`src/rtl/mem_req_master.sv`:
```
// mem_req_master: initiator side of the memory-system interface.
// Buffers word read/write requests in a small FIFO, runs one memory access at a
// time (strobe, wait for Done or timeout) and returns data/hit/error on a
// valid/ready response port. Also keeps saturating access and hit counters.
//
// Ports:
//   clk, rst_n                      clock (rising edge), async active-low reset
//   req_valid/req_ready             request handshake; req_wr/req_addr/req_wdata
//   rsp_valid/rsp_ready             response handshake; rsp_rdata/rsp_hit/rsp_err
//   mem_Addr/mem_DataIn/mem_Rd/mem_Wr         to memory (all registered)
//   mem_DataOut/mem_Done/mem_Stall/mem_CacheHit  from memory
//   req_count/hit_count             completed accesses / accesses that hit
module mem_req_master #(
  parameter int unsigned DEPTH   = 2,
  parameter int unsigned TIMEOUT = 255,
  parameter int unsigned CW      = 16
) (
  input  logic          clk,
  input  logic          rst_n,
  input  logic          req_valid,
  output logic          req_ready,
  input  logic          req_wr,
  input  logic [31:0]   req_addr,
  input  logic [31:0]   req_wdata,
  output logic          rsp_valid,
  input  logic          rsp_ready,
  output logic [31:0]   rsp_rdata,
  output logic          rsp_hit,
  output logic          rsp_err,
  output logic [31:0]   mem_Addr,
  output logic [31:0]   mem_DataIn,
  output logic          mem_Rd,
  output logic          mem_Wr,
  input  logic [31:0]   mem_DataOut,
  input  logic          mem_Done,
  input  logic          mem_Stall,
  input  logic          mem_CacheHit,
  output logic [CW-1:0] req_count,
  output logic [CW-1:0] hit_count
);

  localparam int unsigned PW = (DEPTH > 1) ? $clog2(DEPTH) : 1;
  localparam int unsigned TW = $clog2(TIMEOUT + 1);

  typedef enum logic [1:0] {StIdle, StIssue, StWait, StResp} state_e;

  // Request FIFO: {wr, addr, wdata}
  logic [64:0]   q_mem [DEPTH];
  logic [PW-1:0] q_wptr_q, q_rptr_q;
  logic [PW:0]   q_cnt_q;
  logic          q_empty, q_full, q_push, q_pop;
  logic          head_wr;
  logic [31:0]   head_addr, head_wdata;

  assign q_empty   = (q_cnt_q == '0);
  assign q_full    = (q_cnt_q == (PW + 1)'(DEPTH));
  assign req_ready = !q_full;
  assign q_push    = req_valid && req_ready;
  assign q_pop     = rsp_valid && rsp_ready;
  assign {head_wr, head_addr, head_wdata} = q_mem[q_rptr_q];

  always_ff @(posedge clk) begin
    if (q_push) q_mem[q_wptr_q] <= {req_wr, req_addr, req_wdata};
  end

  always_ff @(posedge clk or negedge rst_n) begin
    if (!rst_n) begin
      q_wptr_q <= '0;
      q_rptr_q <= '0;
      q_cnt_q  <= '0;
    end else begin
      if (q_push) q_wptr_q <= q_wptr_q + PW'(1);
      if (q_pop)  q_rptr_q <= q_rptr_q + PW'(1);
      case ({q_push, q_pop})
        2'b10:   q_cnt_q <= q_cnt_q + (PW + 1)'(1);
        2'b01:   q_cnt_q <= q_cnt_q - (PW + 1)'(1);
        default: q_cnt_q <= q_cnt_q;
      endcase
    end
  end

  // Access FSM
  state_e        state_q, state_d;
  logic          rd_q, rd_d, wr_q, wr_d;
  logic [31:0]   addr_q, addr_d, wdata_q, wdata_d;
  logic [31:0]   rdata_q, rdata_d;
  logic          hit_q, hit_d, err_q, err_d;
  logic [TW-1:0] tmo_q, tmo_d;
  logic [CW-1:0] req_cnt_q, req_cnt_d, hit_cnt_q, hit_cnt_d;
  logic          capture;

  always_comb begin
    state_d   = state_q;
    rd_d      = 1'b0;
    wr_d      = 1'b0;
    addr_d    = addr_q;
    wdata_d   = wdata_q;
    rdata_d   = rdata_q;
    hit_d     = hit_q;
    err_d     = err_q;
    tmo_d     = tmo_q;
    req_cnt_d = req_cnt_q;
    hit_cnt_d = hit_cnt_q;
    capture   = 1'b0;

    unique case (state_q)
      StIdle: begin
        if (!q_empty) begin
          if (head_addr[1:0] != 2'b00) begin
            state_d = StResp;
            err_d   = 1'b1;
            rdata_d = '0;
            hit_d   = 1'b0;
          end else begin
            addr_d  = head_addr;
            wdata_d = head_wdata;
            state_d = StIssue;
          end
        end
      end
      StIssue: begin
        // Strobe is a flop: it goes high the cycle after Stall is seen low and
        // that strobe cycle is where a zero-latency Done is sampled.
        if (rd_q || wr_q) begin
          if (mem_Done) begin
            capture = 1'b1;
          end else begin
            state_d = StWait;
            tmo_d   = '0;
          end
        end else if (!mem_Stall) begin
          rd_d = !head_wr;
          wr_d = head_wr;
        end
      end
      StWait: begin
        if (mem_Done) begin
          capture = 1'b1;
        end else begin
          tmo_d = tmo_q + TW'(1);
          if (tmo_d == TW'(TIMEOUT)) begin
            state_d = StResp;
            err_d   = 1'b1;
            rdata_d = '0;
            hit_d   = 1'b0;
          end
        end
      end
      StResp: begin
        if (rsp_ready) state_d = StIdle;
      end
      default: state_d = StIdle;
    endcase

    if (capture) begin
      state_d = StResp;
      rdata_d = head_wr ? 32'h0 : mem_DataOut;
      hit_d   = mem_CacheHit;
      err_d   = 1'b0;
      if (req_cnt_q != '1) req_cnt_d = req_cnt_q + CW'(1);
      if (mem_CacheHit && (hit_cnt_q != '1)) hit_cnt_d = hit_cnt_q + CW'(1);
    end
  end

  always_ff @(posedge clk or negedge rst_n) begin
    if (!rst_n) begin
      state_q   <= StIdle;
      rd_q      <= 1'b0;
      wr_q      <= 1'b0;
      addr_q    <= '0;
      wdata_q   <= '0;
      rdata_q   <= '0;
      hit_q     <= 1'b0;
      err_q     <= 1'b0;
      tmo_q     <= '0;
      req_cnt_q <= '0;
      hit_cnt_q <= '0;
    end else begin
      state_q   <= state_d;
      rd_q      <= rd_d;
      wr_q      <= wr_d;
      addr_q    <= addr_d;
      wdata_q   <= wdata_d;
      rdata_q   <= rdata_d;
      hit_q     <= hit_d;
      err_q     <= err_d;
      tmo_q     <= tmo_d;
      req_cnt_q <= req_cnt_d;
      hit_cnt_q <= hit_cnt_d;
    end
  end

  assign rsp_valid  = (state_q == StResp);
  assign rsp_rdata  = rdata_q;
  assign rsp_hit    = hit_q;
  assign rsp_err    = err_q;
  assign mem_Addr   = addr_q;
  assign mem_DataIn = wdata_q;
  assign mem_Rd     = rd_q;
  assign mem_Wr     = wr_q;
  assign req_count  = req_cnt_q;
  assign hit_count  = hit_cnt_q;

endmodule
```
`config.mk`:
```
export PLATFORM = ihp-sg13g2
export DESIGN_NAME = mem_req_master
export DESIGN_NICKNAME = d
export VERILOG_FILES = /design/src/rtl/mem_req_master.sv
export SDC_FILE = /design/constraint.sdc
export NUM_CORES = 1
export LEC_CHECK = 0
export ABC_AREA = 0
export BUFFER_PORTS_ARGS = -buffer_cell sg13g2_buf_2
export CORE_ASPECT_RATIO = 0.8
export CORE_MARGIN = 20
export CORE_UTILIZATION = 50
export CTS_BUF_LIST = sg13g2_buf_2 sg13g2_buf_4 sg13g2_buf_8
export CTS_CLUSTER_SIZE = 7
export DETAILED_ROUTE_END_ITERATION = 10
export MAX_ROUTING_LAYER = Metal4
export PLACE_DENSITY = 0.75
export SETUP_SLACK_MARGIN = 0.4
export SYNTH_ARGS = -nofsm -noshare
export SYNTH_HDL_FRONTEND = slang
export SYNTH_SLANG_ARGS = --single-unit
```
`constraint.sdc`:
```
create_clock -name clk -period 1.62 [get_ports clk]
set_clock_uncertainty 0.05 [all_clocks]
set_input_delay 0.324 -clock clk [delete_from_list [all_inputs] [get_ports clk]]
set_output_delay 0.324 -clock clk [all_outputs]
set_load 0.005 [all_outputs]
```
Word level (Yosys, flattened, before mapping):

Memory sizes are Yosys's and may differ from the RTL's.
Cells that the tools add are included.

* add/sub/neg operators: 7
* multiply operators: 0
* divide/modulo/power cells: 0
* $lt $le $gt $ge: 0
* equal/unequal tests: 19
* shifts and indexed selects: 0
* multiplexer cells: 44
* bitwise operators: 2
* reductions and logical operators: 18

Operators with widths (count)
* $mux 32: 6
* $pmux 32 s2: 1
* $add 16x1->16 const B: 2
* $ne 16x16->1 const B: 2
* $mux 8: 3
* $mux 1: 20
* $ne 3x3->1 const B: 6
* $mux 2: 8
* $pmux 8 s2: 1
* $add 8x1->8 const B: 1
* $eq 2x2->1 const B: 4
* $eq 8x8->1 const B: 1
* $pmux 2 s4: 1
* $ne 2x2->1 const B: 3
* $pmux 1 s2: 3
* $reduce_and 6->1: 1
* $reduce_bool 2->1: 3
* $reduce_and 5->1: 1
* $eq 2x1->1 const B: 2
* $logic_not 2->1: 2
* $pmux 2 s2: 1
* $reduce_and 2->1: 2
* $reduce_and 4->1: 1
* $logic_and 1x1->1: 3
* 9 further kinds: 12

* register bits after elaboration: 146
* bits in latches: 0
* bits in writable memories: 130
* ROM bits: 0
* input port bits: 104
* output and inout bits: 134
* word-level logic and storage cells: 105
* memories kept: 1

Memories
* q_mem: words 2, bits a word 65, rd ports 1, clocked after memory_dff 0, write ports 1, RTL line 48 `logic [64:0] q_mem [DEPTH];`

Logic depth before layout (Yosys ltp):

Gate-level depths: netlist of run 1.

* depth after elaboration: 6
* mapped depth: 9
* gate-level depth less buffers: 5

Worst setup path after synthesis of run 1:

No wires, ideal clock.

* path type: register to register
* start point: register state_q[0]
* end point: register hit_cnt_q[12], in the netlist hit_count[12]
* setup time: 0.123 ns
* arrival time: 1.011 ns
* required time: 1.447 ns
* setup slack: 0.436 ns
* stages on the path, launching flop included: 9
* path buffers: 3
* clock period less this slack: 1.184 ns
* path through: dfrbpq_1 buf_8 nor2b_2 a21o_2 buf_8 and4_1 buf_8 nand4_1 xnor2_1

* longest elaborated chain between the ends: 3
* elaborated cells between the ends (all ways): 4
* classes of those cells: 2 x eq/ne; 1 x mux; 1 x reduce/logical

Ends and longest elaborated chain
* start: declaration: RTL line 83 `state_e state_q, state_d;`
* start signal: assignment: RTL line 167 `state_q <= StIdle;`
* start signal: assignment: RTL line 179 `state_q <= state_d;`
* $eq 2x2->1 / $eq 2x1->1 (equally long branches): RTL line 106 `unique case (state_q)`
* $pmux 1 s2 (*): RTL line 106
* $reduce_and 2->1 (no source line) (*)
* end signal: assignment: RTL line 189 `hit_cnt_q <= hit_cnt_d;`
* end: declaration: RTL line 89 `logic [CW-1:0] req_cnt_q, req_cnt_d, hit_cnt_q, hit_cnt_d;`

Mark *: on every way between the ends. The rest lies on a longest branch, timed or not.
A chain may end at the register's enable or synchronous reset.

Worst setup path after layout of run 1:

* start point: register tmo_q[4]
* end point: register rdata_q[18], in the netlist rsp_rdata[18]

* longest elaborated chain between the ends: 4

Ends and longest elaborated chain
* start: declaration: RTL line 88 `logic [TW-1:0] tmo_q, tmo_d;`
* start signal: assignment: RTL line 187 `tmo_q <= tmo_d;`
* $add 8x1->8: RTL line 140 `tmo_d = tmo_q + TW'(1);`
* $eq 8x8->1: RTL line 141 `if (tmo_d == TW'(TIMEOUT)) begin`
* $ne 3x3->1 (no source line)
* $reduce_and 5->1 (no source line)
* end signal: assignment: RTL line 184 `rdata_q <= rdata_d;`
* end: declaration: RTL line 86 `logic [31:0] rdata_q, rdata_d;`

Every way passes these cells.

==> results of run 1 <==
stage by stage:
stage	utilization (%)	cell area (µm²)	hold slack, ns	TNS [ns]	power [mW]
detailed placement	59.36	25020	0.2269	-0.5658	20.30
CTS	63.67	26840	0.1252	0	24.74
global placement	59.34	25020	0.2286	0	20.11
floorplan	-	22620	0.2144	0	18.17
global route	67.00	28240	0.1233	0	26.81
finish	67.00	28240	0.1543	0	25.61
synthesized netlist by cell type, drive strengths merged:
master and instances:
buf 63, and3 3, o21ai 42, xor2 9, nand3b 1, and4 7, nor2b 71, a21oi 142
a21o 2, a22oi 1, dfrbpq 276, nor3 8, tiehi 1, nand4 14, or3 1, mux2 140
nor2 84, nor4 3, xnor2 17, nand3 14, or4 1, nand2b 6, mux4 1, nand2 53
inv 43, or2 3, and2 11
layer usage:
metal   wire (µm)  part of all wire, %  global-route usage, %
Metal5          0                    0                      -
Metal4        719                  1.7                      0
Metal3      18990                   44                  14.44
Metal2      23250                   54                  20.89
worst max-delay path, delay by kind of cell, from the launching register on:
kind,cells,cell delay [ns]
flops,1,0.19
buf+inv,3,0.27
compound gates,3,0.31
simple gates,2,0.38
path summary, 6_finish.rpt:
check                                    start            end  slack [ns]  cells past startpoint
max in group asynchronous                rst_n  hit_count[10]        0.71                      3
worst max register to register        tmo_q[4]  rsp_rdata[18]        0.30                      8
worst min-delay path            mem_DataOut[9]   rsp_rdata[9]        0.15                      3
worst max-delay path                  tmo_q[4]  rsp_rdata[18]        0.30                      8
worst min register to register    hit_count[3]   hit_count[3]        0.24                      1
min in group asynchronous                rst_n   mem_Addr[23]        0.40                      2
layout make-up:
class,instances,share of cell area [%]
tie cells,130,3.341
clock buffers,49,4.093
clock inverters,1,0.03855
flip-flops and latches,276,48.00
multi-input cells,634,26.39
inverters,43,0.8352
repair buffers,416,17.30
logic make-up after synthesis:
kind of cell,Yosys count,share of synthesized area [%]
multiplexers,141,11.89
other,1,0.03347
AO/OA/AOI/OAI,187,7.898
AND/OR/NAND/NOR,280,11.18
XOR/XNOR,26,1.740
flip-flops,276,62.35
buffers and inverters,106,4.911
power by group through the flow:
stage	clock, mW	combinational [mW]	sequential (mW)
floorplan	0	4.12	14.0
global placement	0	5.79	14.3
detailed placement	0	5.91	14.4
CTS	3.98	6.43	14.3
global route	4.25	7.94	14.6
finish	3.94	7.29	14.4
flip-flops by register name, indices dropped and copies added (netlist names):
register / cells
q_rptr_q: 1
req_count: 16
tmo_q: 8
mem_DataIn: 32
state_q: 2
rsp_hit: 1
mem_Rd: 1
q_mem: 130
hit_count: 16
q_wptr_q: 1
mem_Wr: 1
rsp_rdata: 32
rsp_err: 1
q_cnt_q: 2
mem_Addr: 32
what timing repair did:
item / 4_1_cts / 5_1_grt
setup buffers: 28 / 31
setup endpoints to repair: 165 / 215
gates resized for setup: 70 / 157
pin swaps: 17 / 33
==> metrics.md, run 1 <==
| Metric | Value |
|---|---|
| Initial DRC Count | 288 |
| Area used by multi-input combinational logic | 7454 µm² |
| Worst skew pair latency | 0.28 ns |
| Delay of the slowest critical-path stage | 0.20 ns |
| Weighted congestion at the end of routability-driven global placement | 0.6952 |
| # Taps | 0 |
| Min Tclk post-route | 1.319 ns |
| Distinct cell type count after synthesis | 39 |
| Filler Cell Count | 1,886 |
| Synth-to-layout area growth | 30.23% |
| Fraction of post-synthesis cell area in the top cell type by area | 62.35% |
| Setup repair after global routing missed its margin | yes |
| Maximum clock frequency | 758.2 MHz |
| Overall routed net length | 42,960 µm |
| Final Hold Vio Count | 0 |
| Hold Path Class | in -> reg |
| Pre-antenna DRT Iters | 4 |
| Starting density of the core | 51.45% |
| Antenna violations before repair | 0 |
| Cell Count Post-Placement | 1,440 |
| Worst supply voltage drop on vdd | 0.02979 V |
| Endpoint required time on the critical path | 1.72 ns |
| GRT Overall Usage | 11.98% |
| Die span in x | 272.8 µm |
| Finished Layout Cells | 1,549 |
| Relative slew slack | 89.35% |
| Kind of launch point of the worst setup path | flip-flop |
| Number of vias per cell | 5.562 |
| Status | complete, no violations |
| Worst Slack Setup Final | 0.3011 ns |
| Average wire per cell in the routed design | 27.73 µm |
| Core area | 42,150 µm² |
| Vias in the first global route | 9,126 |
| Number of antenna repair diodes | 0 |
| Nets | 1,654 |
| Internal Power | 19.74 mW |
| Number of levels in the clock H-tree | 3 |
| Setup slack at placement | -0.07231 ns |
| Total power density per cell area | 907.0 nW/µm² |
| Vias after detailed routing | 8,616 |
| Count of unresolved DRC violations after routing | 0 |
| Post-synth top area cell | sg13g2_dfrbpq_1 |
| Number of hold-repair buffers added at the cts stage | 0 |
| Flip-flop and latch count after synthesis | 276 |
| MaxCap Viol Count | 0 |
| CTS Buf Count | 49 |
| TritonCTS clock tree | done |
| Mean post-synth cell area | 21.32 µm² |
| Slowest cell on the critical path | sg13g2_and4_2 |
| Leakage power | 1113 nW |
| Sequential area share after synthesis | 62.35% |
| Most frequent cells in the layout | 270 x sg13g2_buf_2, 257 x sg13g2_dfrbpq_1, 139 x sg13g2_mux2_1 |
| Number of buffers between clock root and the deepest sink | 3 |
| Share of cells above drive strength 1 | 31.44% |
| Synth Cell Area | 21,690 µm² |
| Critical path start-end classification | reg -> reg |
| Combinational share of power | 28.5% |
| IO buf count | 237 |
| Number of standard cells after synthesis | 1,017 |
| Number of top-level pins | 238 |
| Routed Antenna Nets | 0 |
| Switching power of the nets | 5.869 mW |
| Final setup violation count | 0 |
| Sequential cell area in the final layout | 13,560 µm² |
| Die height | 226.3 µm |
| Worst Path Arrival | 1.42 ns |
| Largest cells by area after synthesis | sg13g2_dfrbpq_1 62%, sg13g2_mux2_1 12%, sg13g2_a21oi_1 5.9% |
| Largest net degree at the start of global routing | 9 |
| List of cells traversed by the critical path | and4_2 -> and4_1 -> a22oi_1 -> o21ai_1 -> buf_8 -> buf_16 -> buf_16 -> o21ai_1 |
| Number of sinks driven by the clock tree | 276 |
| Critical path capture point type | flip-flop |
| Half-perimeter wire length after placement | 32,370 µm |
| Top fanout value on the critical path | 8 |
| Transition time of the tightest slew-check pin | 0.2672 ns |
| Root buffer cell | sg13g2_buf_8 |
| Number of warning messages in the yosys log | 1 |
| Rows | 48 |
| Global-route wire length before repair | 63,270 µm |
| Crit share post-route | 81.41% |
| Commonest non-fill, non-tap cell in the layout | sg13g2_buf_2 |
| Gr ovfl total | 0 |
| Clk network pwr share | 15.4% |
| Clock edge transition at the registers on the reported setup and hold paths | 0.03 ns |
| Relative contribution of sequential cells to total power | 56.2% |
| Net switching fraction of the power | 22.91% |
| Pins over their fanout limit | 0 |
| Total count of max-transition violations in the final report | 0 |
| Full die area | 61,740 µm² |
Note: power is estimated with default switching activity, not from simulation.
==> inputs of run 2 (changes only) <==
Clock period 1.62 ns to 1.3 ns, I/O delays scaled along.
==> run 2 against run 1 <==
The run now ends with setup timing unresolved. Sequential power rose by 25%. Highest routed layer unchanged. Largest power group unchanged. Critical path type unchanged. Total power grew 35%. Non-clock buffer count increased by 73.
==> metrics.md, run 2 (synthesis results as in run 1) <==
| Metric | Value |
|---|---|
| Status | finished with violations |
| Violated checks | setup timing |
| Finished Layout Cells | 1,633 (+5.4%) |
| Initial DRC Count | 373 (+30%) |
| Worst skew pair latency | 0.28 ns (about the same) |
| Core area | 42,150 µm² (unchanged) |
| Post-layout utilization of the core | 73.94% (+6.9 points) |
| Total power consumption of the routed design | 34.58 mW (+35%) |
| Starting density of the core | 51.45% (unchanged) |
| Slowest cell on the critical path | sg13g2_and4_2 |
| IO buf count | 237 (unchanged) |
| Hold Path Class | in -> reg |
| GRT Overall Usage | 12.94% (+0.96 points) |
| Routed Antenna Nets | 0 (unchanged) |
| Half-perimeter wire length after placement | 32,450 µm (+0.25%) |
| Maximum clock frequency | 700.2 MHz (-7.6%) |
| Flip-flop count of the largest register after layout | 130 (unchanged) |
| Setup slack at placement | -0.2026 ns (-0.1303 ns) |
| CTS Buf Count | 49 (unchanged) |
| Root buffer cell | sg13g2_buf_8 |
| Delay of the slowest critical-path stage | 0.20 ns (about the same) |
| Most frequent cells in the layout | 277 x sg13g2_buf_2, 222 x sg13g2_dfrbpq_1, 140 x sg13g2_mux2_1 |
| Crit share post-route | 109.9% (+28 points) |
| Number of levels in the clock H-tree | 3 (unchanged) |
| Filler Cell Count | 1,609 (-15%) |
| Length in cells of the worst reg-to-reg path | 11 (+3) |
| Die height | 226.3 µm (unchanged) |
| Cell Count Post-Placement | 1,462 (+1.5%) |
| Startpoint of the worst hold path | mem_DataOut[6] |
| Hold Crit Endpoint | rsp_rdata[6] |
| Number of top-level pins | 238 (unchanged) |
| Length of routed Metal4 wiring | 949 µm (+32%) |
| Worst supply voltage drop on vdd | 0.02225 V (-25%) |
| Relative slew slack | 89.38% (about the same) |
| Crit path buffers/inverters | 6 (+3) |
| TritonCTS clock tree | done |
| DP Area | 25,370 µm² (+1.4%) |
| Pins over their fanout limit | 0 (unchanged) |
| MaxCap Viol Count | 0 (unchanged) |
| Largest net degree at the start of global routing | 9 (unchanged) |
| Number of sinks driven by the clock tree | 276 (unchanged) |
| Number of buffers between clock root and the deepest sink | 3 (unchanged) |
| Leakage power | 1025 nW (-7.9%) |
| Share of cells above drive strength 1 | 39.50% (+8.1 points) |
| Final setup violation count | 36 (+36) |
| Register ranked first by flip-flop count | q_mem |
| Critical path capture point type | flip-flop |
| Weighted congestion at the end of routability-driven global placement | 0.7136 (+2.6%) |
| Endpoint required time on the critical path | 1.42 ns (-0.30 ns) |
| Min Tclk post-route | 1.428 ns (+0.1092 ns) |
| Gr ovfl total | 0 (unchanged) |
| Total count of max-transition violations in the final report | 0 (unchanged) |
| Full die area | 61,740 µm² (unchanged) |
| Critical Path Most Common Cell | sg13g2_buf_1 |
| Die span in x | 272.8 µm (unchanged) |
| Worst Slack Setup Final | -0.1281 ns (-0.4292 ns) |
| Overall routed net length | 46,280 µm (+7.7%) |
| Average wire per cell in the routed design | 28.34 µm (+2.2%) |
| Synth-to-layout area growth | 43.72% |
| Global-route wire length before repair | 68,390 µm (+8.1%) |
| Clock edge transition at the registers on the reported setup and hold paths | 0.03 ns (about the same) |
| Vias after detailed routing | 9,032 (+4.8%) |
| Pre-antenna DRT Iters | 4 (unchanged) |
| Worst Path Arrival | 1.55 ns (+0.13 ns) |
| Vias in the first global route | 9,624 (+5.5%) |
| Top fanout value on the critical path | 2 (-6) |
| Length of routed wiring on Metal2 | 25,500 µm (+9.7%) |
| Number of vias per cell | 5.531 (-0.56%) |
| Transition time of the tightest slew-check pin | 0.2662 ns (-0.0009716 ns) |
| Final Hold Vio Count | 0 (unchanged) |
| # Taps | 0 (unchanged) |
| Kind of launch point of the worst setup path | flip-flop |
| Count of unresolved DRC violations after routing | 0 (unchanged) |
| Critical path start-end classification | reg -> reg |
| FF-to-FF Start | tmo_q[4] |
| Worst reg2reg setup slack | -0.13 ns (-0.43 ns) |
| Hold_ws | 0.08949 ns (-0.06482 ns) |
| Nets | 1,727 (+4.4%) |
| Rows | 48 (unchanged) |
| Metal3 wirelength from detailed routing | 19,820 µm (+4.4%) |
| Antenna violations before repair | 0 (unchanged) |
| Number of stages on the worst hold path | 3 (unchanged) |
| List of cells traversed by the critical path | and4_2 -> and4_1 -> a22oi_1 -> buf_1 -> buf_1 -> buf_1 -> buf_1 -> buf_1 -> buf_1 -> o21ai_1 -> and2_1 |
| Total power density per cell area | 1110 nW/µm² (+22%) |
| Number of antenna repair diodes | 0 (unchanged) |
| Finished layout cell area | 31,170 µm² (+10%) |
| Setup repair after global routing missed its margin | yes |
| Reg2Reg Capture Point | rsp_err |
| Commonest non-fill, non-tap cell in the layout | sg13g2_buf_2 |
| Family with the most delay on the worst path | simple AND/OR/NAND/NOR gates |
| Total negative setup slack | -1.782 ns (-1.782 ns) |
run 2: changes by cell type in the layout (fill, tap and decap cells not counted), sizes merged:
cell	before	now
buf	465	549
run 2: area by class of cell:
class	instances	area [µm²]	share of cell area, %
tie	130	943.5	3.027
clock buffer	60	1256	4.029
clock inverter	1	10.89	0.03493
sequential	276	13620	43.70
inverter	43	235.9	0.7568
timing repair buffer	489	7392	23.72
multi-input combinational	634	7709	24.74
run 2: worst max-delay path by stage:
stage | cells past startpoint | start | slack, ns | end
after floorplan | 8 | state_q[0] | 0.13 | hit_count[14]
after global placement | 7 | tmo_q[4] | 0.0009 | rsp_rdata[0]
after detailed placement | 8 | tmo_q[4] | -0.20 | rsp_rdata[17]
after CTS | 8 | tmo_q[1] | -0.03 | rsp_rdata[28]
after global routing | 11 | tmo_q[4] | -0.19 | rsp_err
final | 11 | tmo_q[4] | -0.13 | rsp_err
run 2: metal layers:
layer | global-route usage [%] | part of all wire, % | vias to the layer above
Metal5 | - | 0 | -
Metal1 | - | - | 4766
Metal2 | 23.13 | 55 | 4107
Metal3 | 15.08 | 43 | 159
Metal4 | 0.08333 | 2.1 | 0
run 2: power by group:
group          internal, mW  total (mW)  switching [mW]
Clock                  2.94        5.07            2.12
Combinational          7.07        11.5            4.42
Sequential             16.6        18.0            1.44
Total                  26.6        34.6            7.98
run 2: what timing repair did:
action                                  in CTS  in global routing
gates cloned                                 0                  0
pin swaps                                   59                 46
hold buffers                                 0                  0
endpoints found under the setup margin     325                405
setup buffers                               78                 32
resized for setup                          331                103
run 2: tightest hold or removal path: cells and delay by family:
| kind | cells | cell delay [ns] |
|---|---|---|
| buffers and inverters | 1 | 0.06 |
| AND/OR/NAND/NOR | 1 | 0.03 |
| AO/OA/AOI/OAI | 1 | 0.04 |
==> inputs of run 3 (changes only) <==
Settings changed: REMOVE_ABC_BUFFERS set to 1.
==> run 3 against run 2 <==
The flow now finishes without violations. Flip-flop and latch count unchanged. Register-to-register slack improved by 0.19 ns. Design area decreased by 5.5%. Die area unchanged. Sequential power about the same. Total power decreased by 4.7%. First-iteration DRC count increased by 2.1%. Largest power group unchanged. Wire length decreased by 2.6%. Highest routed layer unchanged. Clock power decreased by 3%. Combinational power decreased by 11%.
==> metrics.md, run 3 (synthesis results as in run 1) <==
| Metric | Value |
|---|---|
| Status | complete, no violations |
| Crit share post-route | 95.17% (-15 points) |
| Number of buffers between clock root and the deepest sink | 3 (unchanged) |
| Number of vias per cell | 5.568 (+0.68%) |
| Routed Antenna Nets | 0 (unchanged) |
| Starting density of the core | 51.45% (unchanged) |
| Setup slack at placement | -0.1924 ns (+0.01019 ns) |
| GRT Overall Usage | 12.15% (-0.79 points) |
| Worst Slack Setup Final | 0.06285 ns (+0.1909 ns) |
| Antenna violations before repair | 0 (unchanged) |
| Worst Path Arrival | 1.34 ns (-0.21 ns) |
| Filler Cell Count | 1,814 (+13%) |
| Number of sinks driven by the clock tree | 276 (unchanged) |
| Root buffer cell | sg13g2_buf_8 |
| CTS Buf Count | 49 (unchanged) |
| Synth-to-layout area growth | 35.83% |
| Rows | 48 (unchanged) |
| Hold_ws | 0.09094 ns (+0.001454 ns) |
| Die span in x | 272.8 µm (unchanged) |
| Clk network pwr share | 14.9% (+0.3 points) |
| Core area | 42,150 µm² (unchanged) |
| Total power consumption of the routed design | 32.94 mW (-4.7%) |
| Relative contribution of sequential cells to total power | 54.3% (+2.2 points) |
| End point of the critical path | rsp_rdata[15] |
| Length in cells of the worst reg-to-reg path | 7 (-4) |
| Full die area | 61,740 µm² (unchanged) |
| Total count of max-transition violations in the final report | 0 (unchanged) |
| Vias after detailed routing | 8,837 (-2.2%) |
| Gr ovfl total | 0 (unchanged) |
| Reg2Reg Capture Point | rsp_rdata[15] |
| Initial DRC Count | 381 (+2.1%) |
| Overall routed net length | 45,060 µm (-2.6%) |
| Most frequent cells in the layout | 266 x sg13g2_buf_2, 261 x sg13g2_dfrbpq_1, 140 x sg13g2_mux2_1 |
| MaxCap Viol Count | 0 (unchanged) |
| Net switching fraction of the power | 23.27% (+0.18 points) |
| Min Tclk post-route | 1.237 ns (-0.1909 ns) |
| Switching power of the nets | 7.663 mW (-4.0%) |
| Critical path capture point type | flip-flop |
| Total negative setup slack | 0 ns (+1.782 ns) |
| Vias in the first global route | 9,231 (-4.1%) |
| Worst skew pair latency | 0.28 ns (about the same) |
| Clock edge transition at the registers on the reported setup and hold paths | 0.03 ns (about the same) |
| Pre-antenna DRT Iters | 4 (unchanged) |
| Transition time of the tightest slew-check pin | 0.2673 ns (+0.001164 ns) |
| Internal Power | 25.27 mW (-5.0%) |
| Count of unresolved DRC violations after routing | 0 (unchanged) |
| Weighted congestion at the end of routability-driven global placement | 0.6503 (-8.9%) |
| Nets | 1,692 (-2.0%) |
| Combinational share of power | 30.8% (-2.4 points) |
| Final setup violation count | 0 (-100%) |
| Hold Path Class | in -> reg |
| Global-route wire length before repair | 64,320 µm (-5.9%) |
| Worst supply voltage drop on vdd | 0.01589 V (-29%) |
| Share of cells above drive strength 1 | 35.41% (-4.1 points) |
| Pins over their fanout limit | 0 (unchanged) |
| Finished layout cell area | 29,460 µm² (-5.5%) |
| Sequential cell area in the final layout | 13,550 µm² (-0.52%) |
| Average wire per cell in the routed design | 28.39 µm (+0.20%) |
| Largest net degree at the start of global routing | 9 (unchanged) |
| Number of antenna repair diodes | 0 (unchanged) |
| Top fanout value on the critical path | 7 (+5) |
| Half-perimeter wire length after placement | 32,710 µm (+0.79%) |
| Critical path start-end classification | reg -> reg |
| Number of levels in the clock H-tree | 3 (unchanged) |
| # Taps | 0 (unchanged) |
| Flip-flop count of the largest register after layout | 130 (unchanged) |
| Relative slew slack | 89.34% (about the same) |
| Worst setup path startpoint | tmo_q[1] |
| IO buf count | 237 (unchanged) |
| Register ranked first by flip-flop count | q_mem |
| Area used by multi-input combinational logic | 7680 µm² (-0.38%) |
| DP Area | 25,370 µm² (about the same) |
| Maximum clock frequency | 808.3 MHz (+15%) |
| Commonest non-fill, non-tap cell in the layout | sg13g2_buf_2 |
| Leakage power | 1061 nW (+3.5%) |
| Endpoint required time on the critical path | 1.40 ns (-0.02 ns) |
| Kind of launch point of the worst setup path | flip-flop |
| Worst reg2reg setup slack | 0.06 ns (+0.19 ns) |
| TritonCTS clock tree | done |
| Die height | 226.3 µm (unchanged) |
| Final Hold Vio Count | 0 (unchanged) |
| Total power density per cell area | 1118 nW/µm² (+0.78%) |
| Number of top-level pins | 238 (unchanged) |
| FF-to-FF Start | tmo_q[1] |
| Setup repair after global routing missed its margin | yes |
-- run 3: worst min-delay path by stage --
| stage | end | cells after the start | slack, ns | startpoint |
|---|---|---|---|---|
| floorplan | mem_Addr[0] | 1 | 0.21 | mem_Addr[0] |
| global placement | mem_Addr[1] | 1 | 0.21 | mem_Addr[1] |
| detailed placement | mem_Addr[0] | 1 | 0.22 | mem_Addr[0] |
| CTS | rsp_rdata[21] | 3 | 0.07 | mem_DataOut[21] |
| global route | rsp_rdata[16] | 3 | 0.05 | mem_DataOut[16] |
| finish | rsp_rdata[21] | 3 | 0.09 | mem_DataOut[21] |
-- run 3: through the flow --
stage	std cells	utilization [%]
6_report	1587	69.88
5_1_grt	1587	69.88
4_1_cts	1554	64.65
3_5_place_dp	1476	60.20
3_3_place_gp	1474	60.16
2_1_floorplan	1083	-
-- run 3: cell type report --
type                            count  share of cell area (%)
Clock buffer                       49                   3.924
Clock inverter                      1                 0.03696
Inverter                           43                  0.8008
Multi-Input combinational cell    634                   26.07
Sequential cell                   276                   46.00
Tie cell                          130                   3.203
Timing Repair Buffer              454                   19.96
-- run 3: what timing repair did --
action,CTS,global route
endpoints found under the setup margin,317,408
hold buffers,0,0
setup buffers,28,33
gates resized for setup,77,260
pin swaps,22,47
-- run 3: worst max-delay path, cell delays in order, from the launching register on --
cell	delay (ns)
sg13g2_dfrbpq_2	0.19
sg13g2_and4_2	0.19
sg13g2_and4_1	0.15
sg13g2_a22oi_1	0.08
sg13g2_o21ai_1	0.15
sg13g2_buf_8	0.15
sg13g2_buf_16	0.08
sg13g2_o21ai_1	0.06
-- run 3: power groups by stage --
stage / Combinational [mW] / Clock (mW) / Sequential [mW]
floorplan: 5.02 / 0 / 18.2
global placement: 7.44 / 0 / 17.8
detailed placement: 7.60 / 0 / 17.9
CTS: 8.34 / 4.97 / 17.8
global route: 11.0 / 5.27 / 18.2
finish: 10.2 / 4.90 / 17.9
-- run 3: layer usage --
metal | up-vias | routed length (µm) | part of all wire [%] | global-route usage (%)
Metal3 | 115 | 19150 | 43 | 14.08
Metal2 | 4026 | 25160 | 56 | 21.79
Metal1 | 4696 | - | - | -
Metal5 | - | 0 | 0 | -
Metal4 | 0 | 747 | 1.7 | 0.09027
